$ cat config.mk
export PLATFORM = asap7
export DESIGN_NAME = led_sequencer
export DESIGN_NICKNAME = d
export VERILOG_FILES = /design/src/rtl/led_sequencer.sv
export SDC_FILE = /design/constraint.sdc
export NUM_CORES = 1
export LEC_CHECK = 0
export ABC_CLOCK_PERIOD_IN_PS = 240
export CORE_ASPECT_RATIO = 2
export CORE_UTILIZATION = 56
export CORNER = BC
export DETAILED_ROUTE_END_ITERATION = 10
export DONT_BUFFER_PORTS = 1
export PLACE_DENSITY_LB_ADDON = 0.2
export SLEW_MARGIN = 20
export SYNTH_ARGS = -nofsm -noshare
export SYNTH_HDL_FRONTEND = slang
export SYNTH_SLANG_ARGS = --single-unit
$ cat constraint.sdc
# times in ps, capacitances in fF
create_clock -name clk -period 240 [get_ports clk]
set_input_delay 24 -clock clk [delete_from_list [all_inputs] [get_ports clk]]
set_output_delay 24 -clock clk [all_outputs]
set_load 1 [all_outputs]
$ cat src/rtl/led_sequencer.sv
// LED pattern controller on the CPU I/O bus.
// Static, blink, rotate and bounce patterns stepped by a programmable prescaler.
module led_sequencer #(
    parameter int PRESCALE_W = 24
) (
    input  logic        clk,
    input  logic        rst,
    input  logic        sel,
    input  logic [1:0]  addr,
    input  logic [31:0] wdata,
    input  logic        wstrb,
    input  logic        rstrb,
    output logic [31:0] rdata,
    output logic [7:0]  LED
);

    localparam logic [1:0] M_STATIC  = 2'd0;
    localparam logic [1:0] M_BLINK   = 2'd1;
    localparam logic [1:0] M_ROTATE  = 2'd2;
    localparam logic [1:0] M_BOUNCE  = 2'd3;

    localparam logic [1:0] A_CTRL    = 2'd0;
    localparam logic [1:0] A_PATTERN = 2'd1;
    localparam logic [1:0] A_PERIOD  = 2'd2;
    localparam logic [1:0] A_STATUS  = 2'd3;

    logic [1:0]            mode;
    logic                  enable;
    logic [7:0]            pattern;
    logic [PRESCALE_W-1:0] period;
    logic [PRESCALE_W-1:0] presc;
    logic [7:0]            shreg;
    logic                  dir;
    logic                  phase;
    logic [7:0]            stepcnt;

    logic                  wr_en;
    logic                  reload;
    logic                  period_wr;
    logic                  run;
    logic                  tick;
    logic [7:0]            shreg_nx;
    logic                  dir_nx;
    logic                  unused_bits;

    assign wr_en     = sel && wstrb;
    assign reload    = wr_en && (addr == A_CTRL || addr == A_PATTERN);
    assign period_wr = wr_en && (addr == A_PERIOD);
    assign run       = enable && (mode != M_STATIC);
    // A register write in the same cycle swallows the tick.
    assign tick      = run && (presc == period) && !reload && !period_wr;

    assign unused_bits = ^{rstrb, wdata[31:8]};

    always_ff @(posedge clk or posedge rst) begin
        if (rst) begin
            mode    <= M_STATIC;
            enable  <= 1'b0;
            pattern <= '0;
            period  <= '0;
        end else if (wr_en) begin
            unique case (addr)
                A_CTRL: begin
                    mode   <= wdata[1:0];
                    enable <= wdata[2];
                end
                A_PATTERN: pattern <= wdata[7:0];
                A_PERIOD:  period  <= wdata[PRESCALE_W-1:0];
                default: ;
            endcase
        end
    end

    always_ff @(posedge clk or posedge rst) begin
        if (rst) begin
            presc <= '0;
        end else if (reload || period_wr || !run || tick) begin
            presc <= '0;
        end else begin
            presc <= presc + 1'b1;
        end
    end

    always_comb begin
        shreg_nx = shreg;
        dir_nx   = dir;
        unique case (mode)
            M_ROTATE: shreg_nx = {shreg[6:0], shreg[7]};
            M_BOUNCE: begin
                if (!dir && shreg[7]) begin
                    dir_nx   = 1'b1;
                    shreg_nx = shreg >> 1;
                end else if (dir && shreg[0]) begin
                    dir_nx   = 1'b0;
                    shreg_nx = shreg << 1;
                end else begin
                    shreg_nx = dir ? (shreg >> 1) : (shreg << 1);
                end
            end
            default: ;
        endcase
    end

    always_ff @(posedge clk or posedge rst) begin
        if (rst) begin
            shreg   <= '0;
            dir     <= 1'b0;
            phase   <= 1'b1;
            stepcnt <= '0;
        end else if (reload) begin
            shreg   <= (addr == A_PATTERN) ? wdata[7:0] : pattern;
            dir     <= 1'b0;
            phase   <= 1'b1;
            stepcnt <= '0;
        end else if (tick) begin
            shreg   <= shreg_nx;
            dir     <= dir_nx;
            phase   <= (mode == M_BLINK) ? ~phase : phase;
            stepcnt <= stepcnt + 8'd1;
        end
    end

    always_comb begin
        LED = pattern;
        unique case (mode)
            M_STATIC: LED = pattern;
            M_BLINK:  LED = phase ? pattern : 8'h00;
            M_ROTATE: LED = shreg;
            M_BOUNCE: LED = shreg;
            default:  LED = pattern;
        endcase
    end

    always_comb begin
        rdata = '0;
        if (sel) begin
            unique case (addr)
                A_CTRL:    rdata = {29'd0, enable, mode};
                A_PATTERN: rdata = {24'd0, pattern};
                A_PERIOD:  rdata = 32'(period);
                A_STATUS:  rdata = {8'd0, stepcnt, 6'd0, phase, dir, LED};
                default:   rdata = '0;
            endcase
        end
    end

endmodule
== Word level (Yosys, flattened, before mapping) ==
Index checks and enable logic that the tools add are counted.
Storage, ports and cells
  output and inout port bits: 40
  input bits: 39
  register bits after elaboration: 77
  logic and storage cells: 72
Operators by class
  add/sub/neg operators: 2
  reduce and logical (&&, ||, !) cells: 31
  multiplexer cells: 22
  equality and inequality tests: 7
  bitwise gates (word level): 1
Operator list (number)
  32-bit case mux with 4 select lines: 1
  8-bit two-way mux: 9
  32-bit two-way mux: 1
  24-bit by 1-bit adder with 24-bit output, second input constant: 1
  24-bit == test: 1
  24-bit two-way mux: 1
  8-bit case mux with 3 select lines: 1
  8-bit case mux with 2 select lines: 1
  1-bit logical AND: 9
  8-bit by 1-bit adder with 8-bit output, second input constant: 1
  2-bit == test, second input constant: 4
  1-bit two-way mux: 8
  2-bit AND reduction: 4
  2-bit nonzero test: 4
  3-bit nonzero test: 2
  2-bit by 1-bit == test with 1-bit output, second input constant: 2
  1-bit zero test: 4
  2-bit zero test: 2
  1-bit logical OR: 4
  3-bit AND reduction: 1
  2-bit OR reduction: 1
  1-bit NOT: 1

== Depth between registers and ports, before layout ==
Gate-level depths: netlist of the first run.
  word-level depth: 8
  gate-level depth with buffers: 7
  mapped depth without buffers: 6

== Worst setup path before layout of the first run ==
OpenSTA, ideal clock, no wires.
  path type: register to register
  start point: reg presc[0]
  end point: reg presc[23]
  period minus slack after synthesis: 249.5 ps
  arrival: 235.0 ps
  path buffers: 0
  stages on the path, launching flop included: 7
  required time: 225.4 ps
  setup slack: -9.5 ps
  library setup time: 14.6 ps
  path through: DFFASRHQNx1 OR5x1 OR4x2 OR4x1 OR3x1 XOR2x2 AND2x4
Between the ends
  longest elaborated chain between the ends: 6
  elaborated cells between the ends (all ways): 7
  classes of those cells: 1 x add/sub; 1 x eq/ne; 1 x mux; 4 x reduce/logical
RTL lines
  start: declaration: RTL line 31  | logic [PRESCALE_W-1:0] presc;
  start signal: assignment: RTL line 80  | presc <= presc + 1'b1;
  parallel branches: the longest is 5 deep, another holds 24-bit by 1-bit adder with 24-bit output
  24-bit two-way mux *: RTL line 77  | end else if (reload || period_wr || !run || tick) begin
Every way passes the cells marked *.
A chain may end at the register's enable or synchronous reset.

== Final worst setup path of the first run ==
  start point: reg presc[1]
  end point: reg shreg[6]
Between the ends
  longest elaborated chain between the ends: 6
RTL lines
  24-bit == test: RTL line 51  | assign tick = run && (presc == period) && !reload && !period_wr;
  1-bit logical AND (3 in a row): RTL line 51
  2-bit nonzero test (no line)
  2-bit AND reduction (no line)
  end signal: assignment: RTL line 111  | shreg <= (addr == A_PATTERN) ? wdata[7:0] : pattern;
  end signal: assignment: RTL line 116  | shreg <= shreg_nx;
  end: declaration: RTL line 32  | logic [7:0] shreg;
Every way passes these cells.

==> flow_metrics.tcl, run 1 <==
set metrics [dict create \
    clk_pin_slew_ps 18 \
    synth_warnings 1 \
    p_leak_nw 45.7 \
    grt_pass1_vias 4904 \
    rsz0062_at_grt "yes" \
    synth_area_leaders "DFFASRHQNx1 42%, NAND2x1 9.3%, OA21x2 7.3%, XOR2x2 6.8%, OAI22x1 4.5%" \
    design_area_um2 85.5 \
    syn2layout_area_growth_pct 24.3 \
    cp.required_ps 273 \
    final_hold_viol_count 0 \
    synth_top_cell_area_share_pct 42.5 \
    max-vdd-ir-drop_uv 4300 \
    ant_nets 0 \
    fmax_mhz 4170 \
    clock-root-buffer "BUFx4" \
    drv_cap 0 \
    period_share_pct 99.9 \
    end_kind "flop" \
    start_util_pct 57.5 \
    synth.ff_latch_count 77 \
    netlist_area_um2 68.8 \
    period_minus_slack_ps 240 \
    dr.pass1.iters 4 \
    cp_cell_sequence "BUFx3 > XOR2x2 > OR4x1 > OR5x1 > OR3x1 > BUFx6f > OA211x2 > AOI211x1" \
    async_flop_share_pct 100 \
    vias 5266 \
    routabilityCongestion 0.608 \
    ioPinCount 79 \
    setup_viol 0 \
    clock_sink_count 77 \
    status "finished clean" \
    slowest_delay_ps 49 \
    cts_tree "done" \
    die_area_um2 174 \
    placed_cell_area_um2 77.5 \
    crit_arrival_ps 273 \
    cts_buffers 9 \
    cp_max_fo 9 \
    final_nets 695 \
    critical_path_class "reg -> reg" \
    crit_slowest_cell "DFFASRHQNx1" \
    startpoint_type "flop" \
    die_w_um 9.84 \
    num_rows 57 \
    yosysMostFrequentCell "DFFASRHQNx1" \
    power_density_nw_per_um2 16800 \
    yosysUniqueCellTypes 29 \
    avgViaCountPerCell 6.80 \
    synth_common_cells "77 x DFFASRHQNx1, 73 x NAND2x1, 49 x OA21x2" \
    yosysSeqAreaShare_pct 42.5 \
    dieHeight_um 17.7 \
    dp_hpwl_um 1120 \
    antenna_cells 0 \
    max_slew_margin_pct 57.6 \
    cts_max_level 3 \
    worst_skew_pair.late_latency_ps 48 \
    skew_ps 3.85 \
    core_area_um2 120 \
    track_usage_pct 10.9 \
    syn_inst 469 \
    wl_um 1560 \
    yosysTopAreaCell "DFFASRHQNx1" \
    synth_area_per_cell_um2 0.147 \
    fillers 631 \
    grt_max_degree 49 \
    slew_viol_final 0 \
    cp.buffers_inverters 2 \
    hold_path_class "in -> reg" \
    finish.utilization_pct 71.4 \
    ys.flop_type "DFFASRHQNx1" \
    power_mw 1.44 \
    cpLargestDelayFamily "simple AND/OR/NAND/NOR gates" \
    initialDrtViolationCount 97 \
    overflow 0 \
    avgRoutedWirePerCell_um 2.01 \
    grt_pass1_wl_um 2420 \
    place.port_buffers 0 \
    layout-drive-gt1-share_pct 41.4 \
    drc 0 \
    clk_path_buf_depth 2 \
    tightest_slew_ps 136 \
]
[final cells by class]
| type | count | area (µm²) | share of cell area (%) |
|---|---|---|---|
| Clock buffer | 12 | 1.50 | 1.76 |
| Tie cell | 85 | 3.72 | 4.35 |
| Clock inverter | 3 | 0.219 | 0.256 |
| Sequential cell | 77 | 29.2 | 34.1 |
| Tap cell | 114 | 3.32 | 3.89 |
| Multi-Input combinational cell | 341 | 36.3 | 42.5 |
| Timing Repair Buffer | 129 | 10.6 | 12.5 |
| Inverter | 13 | 0.598 | 0.699 |
[stage by stage]
stage               setup TNS [ps]  worst slack, ps  hold WS [ps]  cells
floorplan                    -20.5            -9.54          28.9    552
global placement                 0             2.37          29.0    677
detailed placement               0             2.20          29.1    677
CTS                              0             1.26       0.00106    758
global route                 -23.4            -3.84        0.0110    774
finish                           0            0.343          2.43    774
[repair_timing]
action / CTS / global route
endpoints found under the setup margin: 7 / 15
pin swaps: 0 / 3
hold buffers: 64 / 8
endpoints found under the hold margin: 69 / 8
setup buffers: 2 / 8
gates resized for setup: 1 / 2
[final timing paths]
| kind | startpoint | endpoint | slack [ps] | cells past startpoint |
|---|---|---|---|---|
| max | presc[1]$_DFF_PP0_ | shreg[6]$_DFFE_PP0P_ | 0.3 | 8 |
| min | wdata[15] | period[15]$_DFFE_PP0P_ | 2 | 3 |
| max reg2reg | presc[1]$_DFF_PP0_ | shreg[6]$_DFFE_PP0P_ | 0.3 | 8 |
| min reg2reg | presc[7]$_DFF_PP0_ | presc[7]$_DFF_PP0_ | 53 | 2 |
| max in group asynchronous | rst | shreg[6]$_DFFE_PP0P_ | 174 | 5 |
| min in group asynchronous | rst | pattern[1]$_DFFE_PP0P_ | 12 | 4 |
[registers in the layout, indices dropped and copies added, names as in the netlist]
| register | flops |
|---|---|
| dir | 1 |
| enable | 1 |
| mode | 2 |
| pattern | 8 |
| period | 24 |
| phase | 1 |
| presc | 24 |
| shreg | 8 |
| stepcnt | 8 |
[where the power goes]
| part | internal [mW] | leakage (nW) | switching [mW] |
|---|---|---|---|
| registers | 0.457 | 8.76 | 0.0876 |
| logic | 0.318 | 35.6 | 0.240 |
| clock network | 0.161 | 1.36 | 0.172 |
| total | 0.937 | 45.7 | 0.499 |
[logic make-up (layout without fill, tap and decap cells)]
kind of cell	after synthesis	in the layout	share of synthesized area, %
and+or+nand+nor	177	177	23.4
AOI/OAI and AO/OA	134	134	22.3
DFF	77	77	42.5
buffers and inverters	49	157	4.66
xor gates and xnor gates	30	30	7.00
other	2	85	0.127
[worst min-delay path, stage by stage]
cell	delay, ps
BUFx2	11
OA21x2	16
BUFx2	12
[routing by layer]
layer / track usage [%] / wire length [µm] / share of wire, %
M7: 0 / 0 / 0
M3: 26.3 / 923 / 59
M4: 2.44 / 123 / 7.9
M6: 0 / 0 / 0
M5: 3.59 / 57 / 3.7
M2: 20.0 / 450 / 29
[cells in the final DEF, fill, tap and decap left out]
cell type    count
DFFASRHQNx1     77
TIEHIx1         77
NAND2x1         73
BUFx2           72
BUFx3           50
OA21x2          49
XOR2x2          29
OA211x2         23
OR3x1           21
NOR2x1          21
AND3x1          21
OAI22x1         21
AO21x1          14
AND2x2          11
INVx1           11
AOI21x1         11
OR2x2            9
BUFx4            9
OR4x1            8
TIELOx1          8
OAI21x1          7
BUFx6f           7
OR5x1            4
AO221x1          3
AND4x1           3
AOI211x1         3
AND2x4           3
INVx3            3
NOR3x1           2
INVx2            2
AO32x1           2
BUFx8            2
XNOR2x2          1
AO21x2           1
OR4x2            1
BUFx12           1
Power figures use the tool's default switching activity.
==> run 2: changes to the inputs <==
--- a/config.mk
+++ b/config.mk
@@ -5,7 +5,7 @@
 export SDC_FILE = /design/constraint.sdc
 export NUM_CORES = 1
 export LEC_CHECK = 0
-export ABC_CLOCK_PERIOD_IN_PS = 240
+export ABC_CLOCK_PERIOD_IN_PS = 200
 export CORE_ASPECT_RATIO = 2
 export CORE_UTILIZATION = 56
 export CORNER = BC
==> constraint.sdc (replaced) <==
# times in ps, capacitances in fF
create_clock -name clk -period 200 [get_ports clk]
set_input_delay 20 -clock clk [delete_from_list [all_inputs] [get_ports clk]]
set_output_delay 20 -clock clk [all_outputs]
set_load 1 [all_outputs]
==> run 2 against run 1 <==
Compared with the run above: sequential power increased by 17%; clock power rose by 21%; core utilization increased by 5.2 points; sequential share of layout area down 2.3 points; setup slack got worse by 38 ps; the run now ends with setup timing unresolved.
==> flow_metrics.tcl, run 2 (synthesis gave the netlist of run 1 again) <==
set metrics [dict create \
    status "finished with violations" \
    violations "setup timing" \
    internal_power_mw 1.18 \
    antenna_cells 0 \
    instances_no_fill 838 \
    power_density_nw_per_um2 19900 \
    place.port_buffers 0 \
    startpoint_type "flop" \
    dp.cells 720 \
    initialDrtViolationCount 105 \
    path_common_cell "BUFx3" \
    power_frac_clock_pct 22.0 \
    r2r-start "presc[4]$_DFF_PP0_" \
    wl_um 1730 \
    setup_viol 58 \
    fmax_mhz 4210 \
    final_hold_viol_count 0 \
    max_slew_margin_pct 64.0 \
    dp_hpwl_um 1190 \
    layout_common_cells "98 x BUFx3, 80 x BUFx2, 77 x DFFASRHQNx1, 77 x TIEHIx1, 73 x NAND2x1" \
    worst_slack_ps -37.4 \
    ant_nets 0 \
    crit_start "presc[4]$_DFF_PP0_" \
    grt_pass1_wl_um 2670 \
    switchingPower_mw 0.644 \
    max-vdd-ir-drop_uv 4560 \
    dr.pass1.iters 4 \
    rsz0062_at_grt "yes" \
    die_area_um2 174 \
    switching_share_pct 35.2 \
    pwr-share-seq_pct 34.9 \
    num_rows 57 \
    dieHeight_um 17.7 \
    worst_skew_pair.late_latency_ps 49 \
    slowest_delay_ps 45 \
    clock_sink_count 77 \
    cp.buffers_inverters 2 \
    fillers 557 \
    hold_path_class "in -> reg" \
    seq_area_um2 29.2 \
    hold_ws_ps 1.01 \
    start_util_pct 57.5 \
    core_area_um2 120 \
    tightest_slew_ps 115 \
    skew_ps 4.45 \
    slew_viol_final 0 \
    power_frac_comb_pct 43.1 \
    clock-root-buffer "BUFx4" \
    min_from "wdata[5]" \
    cp.required_ps 235 \
    drv_cap 0 \
    cp_cell_sequence "BUFx3 > XOR2x2 > OR4x1 > OR5x1 > OR3x2 > BUFx3 > OAI21x1 > AO21x1" \
    largestRegisters "period: 24 flops, presc: 24 flops" \
    finish.utilization_pct 76.7 \
    cp_max_fo 8 \
    ioPinCount 79 \
    p_leak_nw 53.1 \
    tns_ps -1651 \
    syn2layout_area_growth_pct 33.4 \
    die_w_um 9.84 \
    cpLargestDelayFamily "simple AND/OR/NAND/NOR gates" \
    end_kind "flop" \
    final_common_cell "BUFx3" \
    period_share_pct 119 \
    clk_path_buf_depth 2 \
    avgRoutedWirePerCell_um 2.07 \
    track_usage_pct 12.1 \
    overflow 0 \
    cts_tree "done" \
    cts_buffers 9 \
    final_nets 758 \
    grt_pass1_vias 5334 \
    layout-drive-gt1-share_pct 47.1 \
    grt_max_degree 49 \
    period_minus_slack_ps 237 \
    crit_arrival_ps 272 \
    cts_max_level 3 \
    vias 5628 \
    drc 0 \
    multi_input_area_um2 36.8 \
    critical_path_class "reg -> reg" \
    avgViaCountPerCell 6.72 \
    routabilityCongestion 0.583 \
    crit_slowest_cell "DFFASRHQNx1" \
    clk_pin_slew_ps 19 \
]
==> run 2: changes by cell type in the layout (fill, tap and decap cells not counted), sizes merged <==
cell	previous run	this run
BUF	141	203
INV	16	17
OR3	21	22
==> run 2: final timing paths <==
kind                                     endpoint  slack, ps  cells after the start
hold / removal             pattern[5]$_DFFE_PP0P_          1                      3
max in group asynchronous         dir$_DFFE_PP0P_        151                      5
setup reg to reg                phase$_DFFE_PP1P_        -37                      8
min in group asynchronous       phase$_DFFE_PP1P_         13                      5
setup / recovery                phase$_DFFE_PP1P_        -37                      8
hold reg to reg                enable$_DFFE_PP0P_         54                      2
==> run 2: routing by layer <==
| metal | wire length (µm) | vias to the layer above | global-route usage [%] |
|---|---|---|---|
| M7 | 0 | - | 0 |
| M6 | 0 | 0 | 0 |
| M5 | 57 | 0 | 3.50 |
| M4 | 154 | 76 | 2.67 |
| M3 | 1030 | 421 | 30.4 |
| M2 | 486 | 3085 | 21.1 |
| M1 | - | 2046 | - |
==> run 2: layout make-up <==
class	instances	area share [%]
Tap cell	114	3.62
Clock inverter	4	0.397
Tie cell	85	4.05
Timing Repair Buffer	191	17.8
Clock buffer	12	1.53
Inverter	13	0.667
Multi-Input combinational cell	342	40.1
Sequential cell	77	31.8
==> run 2: power by group through the flow <==
stage | registers, mW | clock network (mW) | logic [mW]
2_1_floorplan | 0.659 | 0 | 0.482
3_5_place_dp | 0.649 | 0 | 0.656
4_1_cts | 0.636 | 0.402 | 0.762
3_3_place_gp | 0.647 | 0 | 0.651
5_1_grt | 0.641 | 0.416 | 0.811
6_report | 0.637 | 0.402 | 0.787
==> run 2: per-stage QoR <==
step           total power [mW]  area (µm²)  setup WS (ps)
4_1_cts                    1.80        91.0          -35.5
2_1_floorplan              1.14        72.7          -49.4
6_report                   1.83        91.8          -37.4
5_1_grt                    1.87        91.8          -40.6
3_3_place_gp               1.30        81.4          -30.4
3_5_place_dp               1.30        81.4          -34.7
==> run 2: what timing repair did <==
action,CTS,global route
endpoints found under the setup margin,58,58
gates cloned,3,0
hold buffers,78,1
pin swaps,28,9
hold endpoints to repair,63,1
setup buffers,15,5
gates resized for setup,13,4
==> run 2: worst reg2reg max path, delay by kind of cell, from the launching register on <==
family / cells / stage delay, ps
AO/OA/AOI/OAI: 2 / 22
XOR/XNOR: 1 / 19
buffers and inverters: 2 / 36
flip-flops: 1 / 45
AND/OR/NAND/NOR: 3 / 104
==> run 3: changes to the inputs <==
--- a/config.mk
+++ b/config.mk
@@ -5,10 +5,12 @@
 export SDC_FILE = /design/constraint.sdc
 export NUM_CORES = 1
 export LEC_CHECK = 0
+export ABC_AREA = 1
 export ABC_CLOCK_PERIOD_IN_PS = 200
 export CORE_ASPECT_RATIO = 2
 export CORE_UTILIZATION = 56
 export CORNER = BC
+export CTS_CLUSTER_DIAMETER = 40
 export DETAILED_ROUTE_END_ITERATION = 10
 export DONT_BUFFER_PORTS = 1
 export PLACE_DENSITY_LB_ADDON = 0.2
==> run 3 against run 2 <==
Compared with the run above: setup slack better by 15 ps; core utilization down 3.0 points; combinational power up 15%; global-route usage fell by 0.20 points; largest cell class unchanged; non-clock buffer count is 6 lower; cell area rose by 14%; power rose by 5.1%; the run still ends with setup timing unresolved; count of clock-buffer cells in the layout grew 4; clock power rose by 2%; die area rose by 15%; clock skew decreased by 1.0 ps.
==> flow_metrics.tcl, run 3 <==
set metrics [dict create \
    pwr-share-seq_pct 31.7 \
    hold_path_class "in -> reg" \
    drc 0 \
    slew_viol_final 0 \
    skew_ps 3.45 \
    final_nets 903 \
    power_density_nw_per_um2 18400 \
    clock_sink_count 77 \
    initialDrtViolationCount 127 \
    cts_buffers 9 \
    design_area_um2 105 \
    max-vdd-ir-drop_uv 7660 \
    p_leak_nw 59.3 \
    status "finished with violations" \
    grt_max_degree 41 \
    switchingPower_mw 0.723 \
    cts_max_level 3 \
    synth.ff_latch_count 77 \
    clock-root-buffer "BUFx4" \
    period_minus_slack_ps 222 \
    period_share_pct 111 \
    fmax_mhz 4500 \
    syn2layout_area_growth_pct 28.7 \
    power_frac_comb_pct 47.0 \
    cp_max_fo 8 \
    yosysSeqAreaShare_pct 35.9 \
    overflow 0 \
    antenna_cells 0 \
    synth_area_per_cell_um2 0.132 \
    avgViaCountPerCell 6.35 \
    die_w_um 10.5 \
    final_hold_viol_count 0 \
    ioPinCount 79 \
    drv_cap 0 \
    instances_no_fill 993 \
    grt_pass1_wl_um 3010 \
    tns_ps -336 \
    yosysUniqueCellTypes 33 \
    violations "setup timing" \
    syn_inst 616 \
    placed_cell_area_um2 95.4 \
    synth_warnings 1 \
    synth_area_leaders "DFFASRHQNx1 36%, NOR2x1 8.3%, NAND2x1 6.7%, AO21x1 6.3%, XNOR2x2 5.3%" \
    dr.pass1.iters 4 \
    ys.flop_type "DFFASRHQNx1" \
    netlist_area_um2 81.3 \
    cts_tree "done" \
    crit_slowest_cell "DFFASRHQNx1" \
    cp_cell_sequence "BUFx3 > INVx3 > NAND2x2 > AND3x1 > AO21x1 > AND2x2 > OA21x2" \
    switching_share_pct 37.7 \
    worst_slack_ps -22.1 \
    track_usage_pct 11.9 \
    tightest_slew_ps 86.5 \
    largestRegisters "period: 24 flops, presc: 24 flops" \
    worst_skew_pair.late_latency_ps 48 \
    slowest_delay_ps 45 \
    die_area_um2 200 \
    clk_pin_slew_ps 18 \
    setup_viol 42 \
    dieHeight_um 19.0 \
    dp.cells 886 \
    layout_common_cells "94 x BUFx3, 81 x BUFx2, 77 x DFFASRHQNx1, 77 x TIEHIx1, 76 x NOR2x1" \
    final_common_cell "BUFx3" \
    ant_nets 0 \
    end_kind "primary output" \
    cp.required_ps 180 \
    max_slew_margin_pct 73.0 \
    vias 6301 \
    power_frac_clock_pct 21.3 \
    wl_um 1890 \
    grt_pass1_vias 6234 \
    synth_top_cell_area_share_pct 35.9 \
    clk_path_buf_depth 2 \
    startpoint_type "flop" \
    r2r_setup_slack_ps -11 \
    layout-drive-gt1-share_pct 37.6 \
    internal_power_mw 1.20 \
    place.port_buffers 0 \
    critical_path_class "reg -> out" \
    yosysMostFrequentCell "INVx1" \
    async_flop_share_pct 100 \
    core_area_um2 142 \
    synth_common_cells "80 x INVx1, 77 x DFFASRHQNx1, 77 x NOR2x1" \
    start_util_pct 57.3 \
    dp_hpwl_um 1430 \
    crit_arrival_ps 202 \
    avgRoutedWirePerCell_um 1.90 \
    yosysTopAreaCell "DFFASRHQNx1" \
    routabilityCongestion 0.608 \
    num_rows 62 \
    rsz0062_at_grt "yes" \
]
[run 3: cell types whose count changed after synthesis, moves of 16 or more]
cell | before | now
OAI22x1 | 21 | 5
INVx1 | 13 | 80
OAI21x1 | 7 | 36
NOR2x1 | 21 | 77
OR3x1 | 21 | 0
AO21x1 | 15 | 59
OA211x2 | 23 | 0
OA21x2 | 49 | 9
XNOR2x2 | 1 | 27
[run 3: area by class of cell]
cell class / count / area (µm²)
tie: 85 / 3.72
inverter: 82 / 3.73
tap: 124 / 3.62
fill: 675 / 37.3
multi-input combinational: 424 / 46.7
timing repair buffer: 185 / 15.9
sequential: 77 / 29.2
clock buffer: 16 / 1.79
[run 3: kinds of logic (layout without fill, tap and decap cells)]
family	Yosys count	in the layout	synth area share, %
compound gates	135	135	17.5
xor+xnor	46	46	9.08
buf+inv	113	283	7.77
flops	77	77	35.9
other cells	2	85	0.108
simple gates	243	243	29.6
[run 3: final timing paths]
| path | from | endpoint | depth (start not counted) |
|---|---|---|---|
| hold / removal | addr[0] | mode[0]$_DFFE_PP0P_ | 3 |
| hold reg to reg | stepcnt[5]$_DFFE_PP0P_ | stepcnt[5]$_DFFE_PP0P_ | 1 |
| setup / recovery | mode[0]$_DFFE_PP0P_ | rdata[3] | 7 |
| max in group asynchronous | rst | phase$_DFFE_PP1P_ | 4 |
| min in group asynchronous | rst | presc[21]$_DFF_PP0_ | 4 |
| setup reg to reg | presc[0]$_DFF_PP0_ | presc[9]$_DFF_PP0_ | 10 |
[run 3: timing repair]
action,in CTS,in global routing
pin swaps,29,20
endpoints found under the hold margin,51,0
endpoints found under the setup margin,55,52
gates resized for setup,16,3
hold buffers,77,0
setup buffers,11,3
[run 3: power groups by stage]
stage               sequential (mW)  clock [mW]  combinational [mW]
CTS                           0.608       0.411               0.885
global placement              0.615           0               0.788
detailed placement            0.618           0               0.797
global route                  0.612       0.427               0.934
floorplan                     0.633           0               0.606
finish                        0.608       0.410               0.903
[run 3: metal layers]
metal,up-vias,wire length [µm],global-route usage [%]
M1,2392,-,-
M2,3420,517,20.1
M3,401,1130,29.7
M4,88,144,2.13
M5,0,98,4.82
M6,0,0,0
M7,-,0,0
[run 3: worst max-delay path: cells and delay by family, from the launching register on]
family                 cells  cell delay, ps
DFF                        1              45
and+or+nand+nor            3              52
AOI/OAI and AO/OA          2              29
buffers and inverters      2              25
[run 3: metrics by stage]
step	setup slack [ps]	total power, mW	util (%)	hold slack [ps]
finish	-22.1	1.92	73.7	2.55
floorplan	-20.3	1.24	-	22.9
detailed placement	-8.21	1.42	67.2	20.7
CTS	-22.0	1.90	73.4	0.0242
global placement	-4.51	1.40	67.2	20.6
global route	-28.1	1.97	73.7	0.206
